--- src/rtl/elevator_pkg.sv ---
// elevator_pkg: shared floor geometry and FSM state encoding for the elevator dispatcher.
//   NUM_FLOORS - number of served floors (0..6)
//   FLOOR_W    - width of a floor index
//   state_t    - dispatcher FSM states
package elevator_pkg;
  localparam int NUM_FLOORS = 7;
  localparam int FLOOR_W = 3;
  typedef enum logic [1:0] {IDLE, SERV_UP, SERV_DN} state_t;
endpackage

--- src/rtl/elevator_req_search.sv ---
// elevator_req_search: combinational search of the pending-floor vector relative to the car.
//   pend    in  pending requests per floor (all sources ORed)
//   floor   in  current car floor
//   above   out some request at a floor strictly above floor
//   below   out some request at a floor strictly below floor
//   near_up out nearest request lies at or above floor (distance tie resolves up)
module elevator_req_search
  import elevator_pkg::*;
(
  input  logic [NUM_FLOORS-1:0] pend,
  input  logic [FLOOR_W-1:0]    floor,
  output logic                  above,
  output logic                  below,
  output logic                  near_up
);
  logic [3:0] d_up, d_dn;
  // 4'hf marks "no request on that side"; it exceeds every real distance.
  always_comb begin
    above = 1'b0;
    below = 1'b0;
    d_up = 4'hf;
    d_dn = 4'hf;
    for (int i = 0; i < NUM_FLOORS; i++) begin
      if (pend[i] && i > int'(floor)) above = 1'b1;
      if (pend[i] && i < int'(floor)) below = 1'b1;
      if (pend[i] && i >= int'(floor) && 4'(i - int'(floor)) < d_up) d_up = 4'(i - int'(floor));
      if (pend[i] && i < int'(floor) && 4'(int'(floor) - i) < d_dn) d_dn = 4'(int'(floor) - i);
    end
    near_up = d_up <= d_dn;
  end
endmodule

--- src/rtl/elevator_dispatcher.sv ---
// elevator_dispatcher: latches hall/car requests and picks the car's next travel direction.
//   clk, reset        clock; synchronous active-high reset
//   hall_up_req[7]    hall up-button pulses (floor 6 ignored)
//   hall_dn_req[7]    hall down-button pulses (floor 0 ignored)
//   car_req[7]        in-car button pulses
//   current_floor[3]  car position 0..6 (7 is ignored)
//   current_up_ndown  car travel direction, 1 = up
//   car_arrived       one-cycle pulse when the car stops at current_floor
//   queue_status[7]   registered OR of all pending requests per floor
//   queue_empty       registered "nothing pending"
//   next_up_ndown     registered direction to take next, 1 = up
//   up_lamp[7]        pending hall-up requests
//   dn_lamp[7]        pending hall-down requests
// Optional: DISP_STARVE_GUARD_EN forces a reversal after STARVE_LIMIT arrivals in one direction.
module elevator_dispatcher
  import elevator_pkg::*;
#(
  parameter int STARVE_LIMIT = 8
) (
  input  logic                  clk,
  input  logic                  reset,
  input  logic [NUM_FLOORS-1:0] hall_up_req,
  input  logic [NUM_FLOORS-1:0] hall_dn_req,
  input  logic [NUM_FLOORS-1:0] car_req,
  input  logic [FLOOR_W-1:0]    current_floor,
  input  logic                  current_up_ndown,
  input  logic                  car_arrived,
  output logic [NUM_FLOORS-1:0] queue_status,
  output logic                  queue_empty,
  output logic                  next_up_ndown,
  output logic [NUM_FLOORS-1:0] up_lamp,
  output logic [NUM_FLOORS-1:0] dn_lamp
);
  logic [NUM_FLOORS-1:0] up_pend, dn_pend, car_pend, pend, hit, up_clr, dn_clr, up_nx, dn_nx, car_nx;
  logic above, below, near_up, starve, nud;
  state_t state, nxt;
  assign pend = up_pend | dn_pend | car_pend;
  elevator_req_search u_search (
    .pend    (pend),
    .floor   (current_floor),
    .above   (above),
    .below   (below),
    .near_up (near_up)
  );
  assign hit = (car_arrived && current_floor != 3'd7) ? 7'd1 << current_floor : '0;
  // The opposite hall call is also served when the car turns around here.
  assign up_clr = (current_up_ndown || !below) ? hit : '0;
  assign dn_clr = (!current_up_ndown || !above) ? hit : '0;
  // New requests are ORed in after clearing so a same-cycle set wins.
  assign up_nx = (up_pend & ~up_clr) | (hall_up_req & 7'h3f);
  assign dn_nx = (dn_pend & ~dn_clr) | (hall_dn_req & 7'h7e);
  assign car_nx = (car_pend & ~hit) | car_req;
  assign up_lamp = up_pend;
  assign dn_lamp = dn_pend;
`ifdef DISP_STARVE_GUARD_EN
  logic [3:0] cnt;
  assign starve = car_arrived && (int'(cnt) + 1 >= STARVE_LIMIT);
  always_ff @(posedge clk)
    if (reset || nxt != state) cnt <= '0;
    else if (car_arrived && state != IDLE && cnt != 4'hf) cnt <= cnt + 4'd1;
`else
  // No guard: a negative limit is never configured, so this is constant 0.
  assign starve = STARVE_LIMIT < 0;
`endif
  always_comb begin
    nxt = state;
    case (state)
      IDLE:    nxt = ~|pend ? IDLE : near_up ? SERV_UP : SERV_DN;
      SERV_UP: nxt = (above && !(starve && below)) ? SERV_UP : below ? SERV_DN : IDLE;
      SERV_DN: nxt = (below && !(starve && above)) ? SERV_DN : above ? SERV_UP : IDLE;
      default: nxt = IDLE;
    endcase
  end
  assign nud = nxt == SERV_UP;
  always_ff @(posedge clk)
    if (reset) begin
      up_pend <= '0;
      dn_pend <= '0;
      car_pend <= '0;
      queue_status <= '0;
      queue_empty <= 1'b1;
      state <= IDLE;
      next_up_ndown <= 1'b0;
    end else begin
      up_pend <= up_nx;
      dn_pend <= dn_nx;
      car_pend <= car_nx;
      queue_status <= up_nx | dn_nx | car_nx;
      queue_empty <= ~|(up_nx | dn_nx | car_nx);
      state <= nxt;
      next_up_ndown <= nud;
    end
endmodule

--- config.mk ---
export PLATFORM = asap7
export DESIGN_NAME = elevator_dispatcher
export DESIGN_NICKNAME = d
export VERILOG_FILES = /design/src/rtl/elevator_pkg.sv /design/src/rtl/elevator_req_search.sv /design/src/rtl/elevator_dispatcher.sv
export SDC_FILE = /design/constraint.sdc
export NUM_CORES = 1
export LEC_CHECK = 0
export BUFFER_PORTS_ARGS = -buffer_cell BUFx3_ASAP7_75t_R
export CAP_MARGIN = 30
export CORE_MARGIN = 1
export CORE_UTILIZATION = 50
export CORNER = BC
export DETAILED_ROUTE_END_ITERATION = 8
export PLACE_DENSITY = 0.74
export SLEW_MARGIN = 20
export SYNTH_ARGS = -nofsm -noshare
export SYNTH_HDL_FRONTEND = slang
export SYNTH_SLANG_ARGS = --single-unit
export TNS_END_PERCENT = 100
--- constraint.sdc ---
# times in ps, capacitances in fF
create_clock -name clk -period 510 [get_ports clk]
set_input_delay 102 -clock clk [delete_from_list [all_inputs] [get_ports clk]]
set_output_delay 102 -clock clk [all_outputs]
set_load 2 [all_outputs]
==> results.md, run 1 <==
* Die X at 10.2 µm
* CP Launch Type: input port
* Port buffer count at 48
* Commonest non-fill, non-tap cell in the layout: INVx1
* Post-route minimum period at 340 ps
* Grt ovf at 0
* Slew Limit Headroom at 69.9%
* Dpl hpwl at 544 µm
* Post-Syn Nets at 318
* NumNets Final at 362
* Die Area at 103 µm²
* Synth area leader: DFFHQNx1
* Area share of the largest cell type after synthesis at 27.1%
* Final Max Slew Viols at 0
* Reg clk slew, reported paths at 20 ps
* Crit Path Class: input port to flip-flop
* Post-CTS Hold Fix Bufs at 0
* Initial drt markers at 72
* First-pass detailed-route iteration total at 3
* Hold Startpoint: up_lamp[6]
* Design Area, Final at 39.0 µm²
* Register area share after synthesis at 27.1%
* Syn_area_per_cell at 0.115 µm²
* Total CTS buffers at 5
* Area Overhead vs Synth at 16.8%
* CP peak stage delay at 44 ps
* Share of synthesized registers carrying an async set or reset at 0%
* Drt wl/cell at 1.78 µm
* F_max at 2.94 GHz
* Yosys warns at 1
* H-Tree Level Count at 2
* Hold EP: up_lamp[6]
* Reg2reg start: up_lamp[2]
* Die height at 10.2 µm
* Vias in the first global route at 2622
* Crit-path most repeated cell: OA211x2
* Crit path DAT at 369 ps
* Maximum vdd drop at 1660 µV
* First-pass GRT wire length at 1130 µm
* Worst R2R Path Depth at 8
* Outcome: finished clean
* WP buf/inv at 1
* Routed vias/inst at 6.86
* Post-DP Area at 38.3 µm²
* Cell area after synthesis at 33.4 µm²
* Final setup viols at 0
* Core Area at 63.4 µm²
* CP endpoint kind: flip-flop
* Setup repair bufs after CTS at 0
* R2R setup slack at 217 ps
* Hold Vio Cnt, Final at 0
* Post-CTS sizing at 0
* Synth top area cells: DFFHQNx1 (27%), INVx1 (6.5%), OA21x2 (6.1%), AO21x1 (6.0%), NOR2x1 (6.0%)
* Final antenna-violating net count at 0
* Main flop type after synthesis: DFFHQNx1
* GP Congestion at 0.546
* Slowest-stage cell, CP: OA211x2
* Crit path max fanout at 24
* Distinct cell type count after synthesis at 35
* Most frequent cells in the layout: INVx1 (50), BUFx3 (48), DFFHQNx1 (31), NOR2x1 (23), AO21x1 (23)
* Row count at 29
* Setup TNS at 0 ps
* Overall routing resource usage at 8.56%
* Hold path depth at 2
* Critical path cell sequence: BUFx3 -> AOI21x1 -> AOI22x1 -> OA211x2 -> OAI21x1 -> OA21x2 -> OA221x2 -> AND4x1 -> OA211x2
* RR Endpoint: state[1]
* # IOs at 51
* Antenna diode count at 0
* CP delay by family, top: compound AO/OA/AOI/OAI gates
* Maximum clock path buffer count at 2
* Clock Tree Root: BUFx2
* Share of layout cells above drive strength 1 at 33.2%
* Worst slew pin tran at 96.2 ps
* Setup Skew at 2.82 ps
* Part of the cycle the worst path needs at 66.7%
* Util after Layout at 61.5%
* Final wirelength at 698 µm
* Worst-Skew Late Latency at 37 ps
* Worst hold path class: flip-flop to flip-flop
* CP required at 538 ps
* Max Cap Viol at 0
* RSZ-0062 raised after global routing: no
* DRC at 0
* Power Density at 7240 mW/mm²
* Largest net degree at the start of global routing at 32
* CTS sink cnt at 31
* Leakage at 0.0224 µW
* Via count at 2689
* Starting Density at 52.7%
* #FFs+latches synth at 31
* CTS tree: done
* Post-Syn Instances at 290
## kinds of logic after synthesis
kind of cell | share of synthesized area [%]
DFF | 27.1
xor gates and xnor gates | 0.480
and+or+nand+nor | 29.6
buffers and inverters | 9.47
AOI/OAI and AO/OA | 33.4
## synthesized netlist by cell type, drive strengths merged (3+ instances only)
library cell	n
OR2	3
INV	50
AND2	16
AOI22	4
AOI21	15
AO221	3
AO21	23
OA21	20
AND4	8
OA211	11
OAI21	6
AO32	4
NAND2	9
NAND3	7
OR3	10
NOR2	24
BUF	11
AND3	14
DFFHQN	31
AND5	5
## cell type report
| type | instances | area, µm² |
|---|---|---|
| repair buffers | 48 | 4.20 |
| clock buffers | 7 | 0.714 |
| well taps | 58 | 1.69 |
| multi-input cells | 198 | 21.2 |
| flip-flops and latches | 31 | 9.04 |
| fillers | 367 | 24.4 |
| inverters | 50 | 2.19 |
## registers in the layout, summed over array words and instances, names as in the netlist
| name | flops |
|---|---|
| car_pend | 7 |
| dn_lamp | 7 |
| queue_status | 7 |
| up_lamp | 7 |
| state | 2 |
| queue_empty | 1 |
## worst max path at each step
stage,cells after the start,startpoint,end
floorplan,9,current_floor[1],state[1]
global placement,9,current_floor[1],state[1]
detailed placement,9,current_floor[1],state[1]
CTS,9,current_floor[1],state[1]
global route,9,current_floor[1],state[0]
finish,9,current_floor[1],state[1]
## layer usage
| metal | track usage [%] | routed length, µm | up-vias |
|---|---|---|---|
| M1 | - | - | 1107 |
| M2 | 18.3 | 257 | 1406 |
| M3 | 17.7 | 340 | 150 |
| M4 | 3.18 | 70 | 26 |
| M5 | 2.39 | 29 | 0 |
| M6 | 0 | 0 | 0 |
| M7 | 0 | 0 | - |
## through the flow
stage / hold WS [ps] / worst slack (ps) / total power (µW) / instances
detailed placement: 46.6 / 129 / 223 / 385
floorplan: 44.5 / 169 / 202 / 290
global route: 50.2 / 162 / 291 / 392
global placement: 46.3 / 130 / 222 / 385
finish: 48.0 / 170 / 283 / 392
CTS: 47.3 / 174 / 282 / 392
## worst register-to-register path, delay by kind of cell (launching register included)
family	cells	stage delay, ps
AOI/OAI and AO/OA	6	170
DFF	1	49
and+or+nand+nor	2	67
## where the power goes
group          switching [µW]  internal (µW)  leakage (µW)
Combinational            57.0           54.9        0.0170
Sequential               8.38            100       0.00485
Clock                    30.8           31.1      0.000533
Total                    96.1            186        0.0224
(Power assumes the default switching activity.)
==> run 2, diff against run 1 <==
- ABC_AREA: unset -> 1
- PLACE_DENSITY: 0.74 -> 0.77
- clock period: 510 -> 280 ps (I/O delays scaled with it)
==> run 2 against run 1 <==
Net effect: count of clock-buffer cells in the layout stayed put; critical path type is now flip-flop to flip-flop; largest cell class unchanged; the run now ends with negative setup slack unresolved; wire length is 2.1% higher; worst setup slack worse by 170 ps; non-clock buffer count is 66 higher; flip-flop and latch count stayed put; final area is 17% higher.
==> results.md, run 2 <==
* Post-route minimum period at 281 ps
* Commonest non-fill, non-tap cell in the layout: BUFx3
* First-pass detailed-route iteration total at 3 (unchanged)
* Total power at 560 µW (+98%)
* DRC at 0 (unchanged)
* F_max at 3.56 GHz
* Setup WS post-layout at -1.29 ps (-171 ps)
* CP Launch Type: flip-flop
* Worst hold path class: input port to flip-flop
* Maximum vdd drop at 3430 µV (+110%)
* Worst-Skew Late Latency at 38 ps (about the same)
* CTS tree: done
* R2R setup slack at -1 ps (-219 ps)
* Hold path depth at 3 (+1)
* Post-Syn Nets at 345 (+8.5%)
* Starting Density at 51.1% (-1.6 points)
* Crit Path Class: flip-flop to flip-flop
* Setup Skew at 3.24 ps (+0.421 ps)
* CTS sink cnt at 31 (unchanged)
* Row count at 30 (+3.4%)
* Hold Startpoint: hall_dn_req[3]
* Max Cap Viol at 0 (unchanged)
* Synth area leader: DFFHQNx1
* Register area share after synthesis at 26.8% (-0.26 points)
* Reg clk slew, reported paths at 22 ps (about the same)
* # IOs at 51 (unchanged)
* RR Endpoint: state[0]
* Total CTS buffers at 5 (unchanged)
* Post-Syn Instances at 317 (+9.3%)
* Largest net degree at the start of global routing at 25 (-22%)
* Crit path DAT at 308 ps (-61 ps)
* Leakage at 0.0294 µW (+31%)
* NumNets Final at 460 (+27%)
* Most frequent cell after synthesis: INVx1
* DP Cell Count at 481 (+25%)
* M4 usage at 2.80% (-0.38 points)
* Distinct cell type count after synthesis at 33 (-5.7%)
* Most frequent cells in the layout: BUFx3 (112), INVx1 (65), NOR2x1 (53), DFFHQNx1 (31), NAND2x1 (27)
* Drt wl/cell at 1.45 µm (-19%)
* Share of synthesized registers carrying an async set or reset at 0% (unchanged)
* Gr busiest metal: M3
* Main flop type after synthesis: DFFHQNx1
* Setup TNS at -1.75 ps (-1.75 ps)
* Power Density at 12200 mW/mm² (+69%)
* M3 usage at 20.8% (+3.1 points)
* Area share of the largest cell type after synthesis at 26.8% (-0.26 points)
* Vias in the first global route at 2923 (+11%)
* Core Area at 66.0 µm² (+4.1%)
* Hold EP: dn_lamp[3]
* GP Congestion at 0.560 (+2.6%)
* Final Max Slew Viols at 0 (unchanged)
* Initial drt markers at 14 (-81%)
* Final antenna-violating net count at 0 (unchanged)
* H-Tree Level Count at 2 (unchanged)
* Port buffer count at 48 (unchanged)
* Synth top area cells: DFFHQNx1 (27%), NOR2x1 (14%), INVx1 (8.7%), NAND2x1 (7.0%), AOI21x1 (6.6%)
* Die height at 10.2 µm (+0.38%)
* Post-CTS Hold Fix Bufs at 0 (unchanged)
* Share of layout cells above drive strength 1 at 40.6% (+7.4 points)
* Syn_area_per_cell at 0.106 µm² (-7.6%)
* Die X at 10.2 µm (+0.38%)
* Failing checks: negative setup slack
* Hold Vio Cnt, Final at 0 (unchanged)
* Overall routing resource usage at 8.85% (+0.29 points)
* Ranking of synthesized cells by instance count: INVx1 (67), NOR2x1 (53), DFFHQNx1 (31), NAND2x1 (27), AO21x1 (22)
* RSZ-0062 raised after global routing: yes
* Outcome: finished with violations
* Clock Tree Root: BUFx2
* Yosys warns at 1 (unchanged)
* Dpl hpwl at 619 µm (+14%)
* Slew Limit Headroom at 78.1% (+8.2 points)
* Antenna diode count at 0 (unchanged)
* Final hold slack at 28.8 ps (-19.2 ps)
* First-pass GRT wire length at 1170 µm (+3.2%)
* Worst R2R Path Depth at 16 (+8)
* Final wirelength at 713 µm (+2.1%)
* Routed vias/inst at 5.88 (-14%)
* Part of the cycle the worst path needs at 100%
* Maximum clock path buffer count at 2 (unchanged)
* Die Area at 104 µm² (+0.77%)
* Final std cells w/o fill at 493 (+26%)
* CP required at 306 ps (-232 ps)
* Grt ovf at 0 (unchanged)
* #FFs+latches synth at 31 (unchanged)
* Crit path max fanout at 4 (-83%)
* Area Overhead vs Synth at 35.9%
* Final setup viols at 2 (+2)
* Reg2reg start: dn_lamp[1]
* CP endpoint kind: flip-flop
* Worst slew pin tran at 70.0 ps (-26.2 ps)
* Global Route M2 Usage at 16.4% (-1.9 points)
* Via count at 2900 (+7.8%)
* Cell area after synthesis at 33.7 µm² (+0.96%)
## run 2: metal layers
metal,wire length [µm],vias up
M3,387,132
M5,26,0
M1,-,1215
M2,241,1520
M4,58,33
M6,0,0
M7,0,-
## run 2: logic make-up (layout without fill, tap and decap cells)
group | after synthesis | after routing | share of synthesized area (%)
AND/OR/NAND/NOR | 137 | 137 | 39.2
buffers and inverters | 79 | 195 | 11.6
AO/OA/AOI/OAI | 70 | 70 | 22.4
flip-flops | 31 | 31 | 26.8
## run 2: report_power, final
part / internal [µW] / total, µW / switching [µW]
sequential: 180 / 189 / 8.45
combinational: 123 / 252 / 129
clock: 58.5 / 119 / 60.9
## run 2: how the worst max path moves through the flow
| stage | start | end | cells past startpoint | slack [ps] |
|---|---|---|---|---|
| after detailed placement | current_floor[1] | state[1] | 19 | -32 |
| after global routing | dn_lamp[1] | state[1] | 17 | -10 |
| after global placement | current_floor[1] | state[1] | 19 | -29 |
| final | dn_lamp[1] | state[0] | 16 | -1 |
| after CTS | dn_lamp[1] | state[1] | 17 | 0.1 |
| after floorplan | current_floor[1] | state[1] | 18 | -11 |
## run 2: area by class of cell
cell class | instances | area, µm²
multi-input combinational | 207 | 20.8
fill | 388 | 20.2
timing repair buffer | 114 | 10.1
sequential | 31 | 9.04
inverter | 73 | 3.40
tap | 60 | 1.75
clock buffer | 7 | 0.714
clock inverter | 1 | 0.0729
## run 2: repair_timing
action	CTS	global route
pin swaps	1	5
endpoints found under the hold margin	0	0
setup buffers	1	3
endpoints found under the setup margin	1	3
gates resized for setup	1	1
## run 2: stage by stage
step | cell area [µm²] | setup slack [ps] | utilization [%]
after floorplan | 33.9 | -10.8 | -
after global placement | 44.7 | -29.0 | 67.6
after detailed placement | 44.7 | -32.4 | 67.6
after CTS | 45.6 | 0.142 | 69.0
after global routing | 45.8 | -9.81 | 69.4
final | 45.8 | -1.29 | 69.4
## run 2: critical path, cell delays in order (launching register included)
cell and delay [ps]:
DFFHQNx1 44, NAND2x1 13, OAI21x1 16, OAI21x1 25
NOR3x1 23, INVx2 7, NAND2x1 10, NOR2x1 8
INVx1 8, OAI21x1 11, AOI21x1 20, INVx2 9
BUFx3 15, OR4x1 25, AOI21x1 14, OAI21x1 9
AOI21x1 9
==> run 3, diff against run 2 <==
- BUFFER_PORTS_ARGS: -buffer_cell BUFx3_ASAP7_75t_R -> -buffer_cell BUFx2_ASAP7_75t_R
- RECOVER_POWER: unset -> 25
==> run 3 against run 2 <==
Net effect: the run now ends clean; fmax is 0.62% higher; final area is 2.6% higher; worst setup slack gained 1.7 ps; critical endpoint is now queue_empty; worst hold slack lost 1.4 ps; clock power grew 75%; first-iteration DRC count rose by 43%; count of clock-buffer cells in the layout is 1 higher; highest routed layer unchanged; combinational power hardly changed; wire length rose by 2.5%; largest cell class unchanged; die area did not move; sequential share of layout area fell by 0.51 points; sequential power hardly changed.
==> results.md, run 3 (synthesis gave the netlist of run 2 again) <==
* Outcome: finished clean
* GP Congestion at 0.557 (-0.63%)
* Final std cells w/o fill at 505 (+2.4%)
* Most frequent cells in the layout: BUFx3 (73), INVx1 (65), NOR2x1 (53), BUFx2 (53), DFFHQNx1 (31)
* Die Area at 104 µm² (unchanged)
* Routed vias/inst at 5.80 (-1.4%)
* Largest net degree at the start of global routing at 24 (-4.0%)
* H-Tree Level Count at 2 (unchanged)
* Setup TNS at 0 ps (+1.75 ps)
* Reg clk slew, reported paths at 26 ps (+5 ps)
* Via count at 2929 (+1.0%)
* Crit Path Class: flip-flop to flip-flop
* Vias in the first global route at 2928 (+0.17%)
* Row count at 30 (unchanged)
* F_max at 3.58 GHz (+0.62%)
* # IOs at 51 (unchanged)
* R2R setup slack at 0.5 ps (+2 ps)
* Multi-input logic area at 20.8 µm² (unchanged)
* RSZ-0062 raised after global routing: yes
* Hold Startpoint: hall_dn_req[3]
* Final wirelength at 731 µm (+2.5%)
* Final setup viols at 0 (-2)
* Maximum vdd drop at 4210 µV (+23%)
* DRC at 0 (unchanged)
* Starting Density at 51.1% (unchanged)
* Part of the cycle the worst path needs at 99.8% (-0.62 points)
* CTS sink cnt at 31 (unchanged)
* Commonest non-fill, non-tap cell in the layout: BUFx3
* Post-DP Area at 45.1 µm² (+0.98%)
* First-pass detailed-route iteration total at 4 (+1)
* Hold Vio Cnt, Final at 0 (unchanged)
* Reg2reg start: dn_lamp[1]
* CP endpoint kind: flip-flop
* CTS tree: done
* Post-route minimum period at 280 ps (-1.74 ps)
* Final antenna-violating net count at 0 (unchanged)
* FILL cells at 332 (-14%)
* Total CTS buffers at 5 (unchanged)
* CP required at 312 ps (+6 ps)
* Worst hold path class: input port to flip-flop
* Max Cap Viol at 0 (unchanged)
* Worst slew pin tran at 64.0 ps (-5.99 ps)
* Setup WS post-layout at 0.453 ps (+1.74 ps)
* Grt ovf at 0 (unchanged)
* DP Cell Count at 492 (+2.3%)
* Core Area at 66.0 µm² (unchanged)
* Drt wl/cell at 1.45 µm (about the same)
* Die X at 10.2 µm (unchanged)
* Area Overhead vs Synth at 39.5%
* Crit path max fanout at 6 (+2)
* Setup Skew at 4.02 ps (+0.772 ps)
* CP Launch Type: flip-flop
* Clock Tree Root: BUFx2
* Crit path DAT at 311 ps (+4 ps)
* Maximum clock path buffer count at 2 (unchanged)
* Final Max Slew Viols at 0 (unchanged)
* Dpl hpwl at 626 µm (+1.2%)
* Initial drt markers at 20 (+6)
* Port buffer count at 48 (unchanged)
* Overall routing resource usage at 9.01% (+0.16 points)
* Antenna diode count at 0 (unchanged)
* First-pass GRT wire length at 1190 µm (+1.8%)
* Design Area, Final at 47.0 µm² (+2.6%)
* Crit path from: dn_lamp[1]
* Sequential cell area at 9.04 µm² (unchanged)
* Share of layout cells above drive strength 1 at 42.2% (+1.6 points)
* Worst-Skew Late Latency at 39 ps (+2 ps)
* Die height at 10.2 µm (unchanged)
* NumNets Final at 472 (+2.6%)
* Power Density at 13800 mW/mm² (+13%)
* Leakage at 0.0301 µW (+2.4%)
* Setup WS pre-CTS at -34.7 ps (-2.37 ps)
* Slew Limit Headroom at 80.0% (+1.9 points)
-- run 3: repair_timing --
item | 4_1_cts | 5_1_grt
gates resized for setup | 1 | 1
pin swaps | 0 | 7
setup buffers | 0 | 5
hold buffers | 0 | 0
setup endpoints to repair | 1 | 2
-- run 3: worst max-delay path, stage by stage (launching register included) --
cell	delay, ps
DFFHQNx1	44
NAND2x1	12
BUFx3	15
BUFx3	12
NOR2x1	10
AO21x1	21
NAND2x1	11
OR4x2	37
NAND2x2	18
NAND2x1	9
AO21x1	20
NOR2x1	8
AND2x2	17
AND4x1	23
AO21x1	14
-- run 3: cell type report --
class / count / share of cell area [%]
Multi-Input combinational cell: 207 / 44.2
Timing Repair Buffer: 126 / 22.6
Sequential cell: 31 / 19.2
Inverter: 73 / 7.22
Tap cell: 60 / 3.72
Clock buffer: 8 / 3.13
-- run 3: power breakdown --
group	leakage [µW]	internal (µW)	switching, µW
Clock	0.00136	143	65.7
Sequential	0.00485	180	8.17
Combinational	0.0239	123	130
Total	0.0301	446	204
-- run 3: through the flow --
step           util [%]  total power [µW]  hold slack, ps
2_1_floorplan         -               369            46.4
3_3_place_gp       68.3               441            48.1
3_5_place_dp       68.3               444            48.3
4_1_cts            70.6               648            27.7
5_1_grt            71.2               667            27.1
6_report           71.2               651            27.4
-- run 3: worst paths after layout --
path | depth (start not counted) | to
worst max register to register | 14 | queue_empty
worst min register to register | 2 | car_pend[3]
worst max-delay path | 14 | queue_empty
worst min-delay path | 3 | dn_lamp[3]
-- run 3: metal layers --
layer | wire length, µm | track usage [%] | vias to the layer above
M1 | - | - | 1239
M2 | 252 | 17.1 | 1523
M3 | 397 | 21.0 | 128
M4 | 54 | 2.88 | 39
M5 | 26 | 2.21 | 0
M6 | 0 | 0 | 0
M7 | 0 | 0 | -
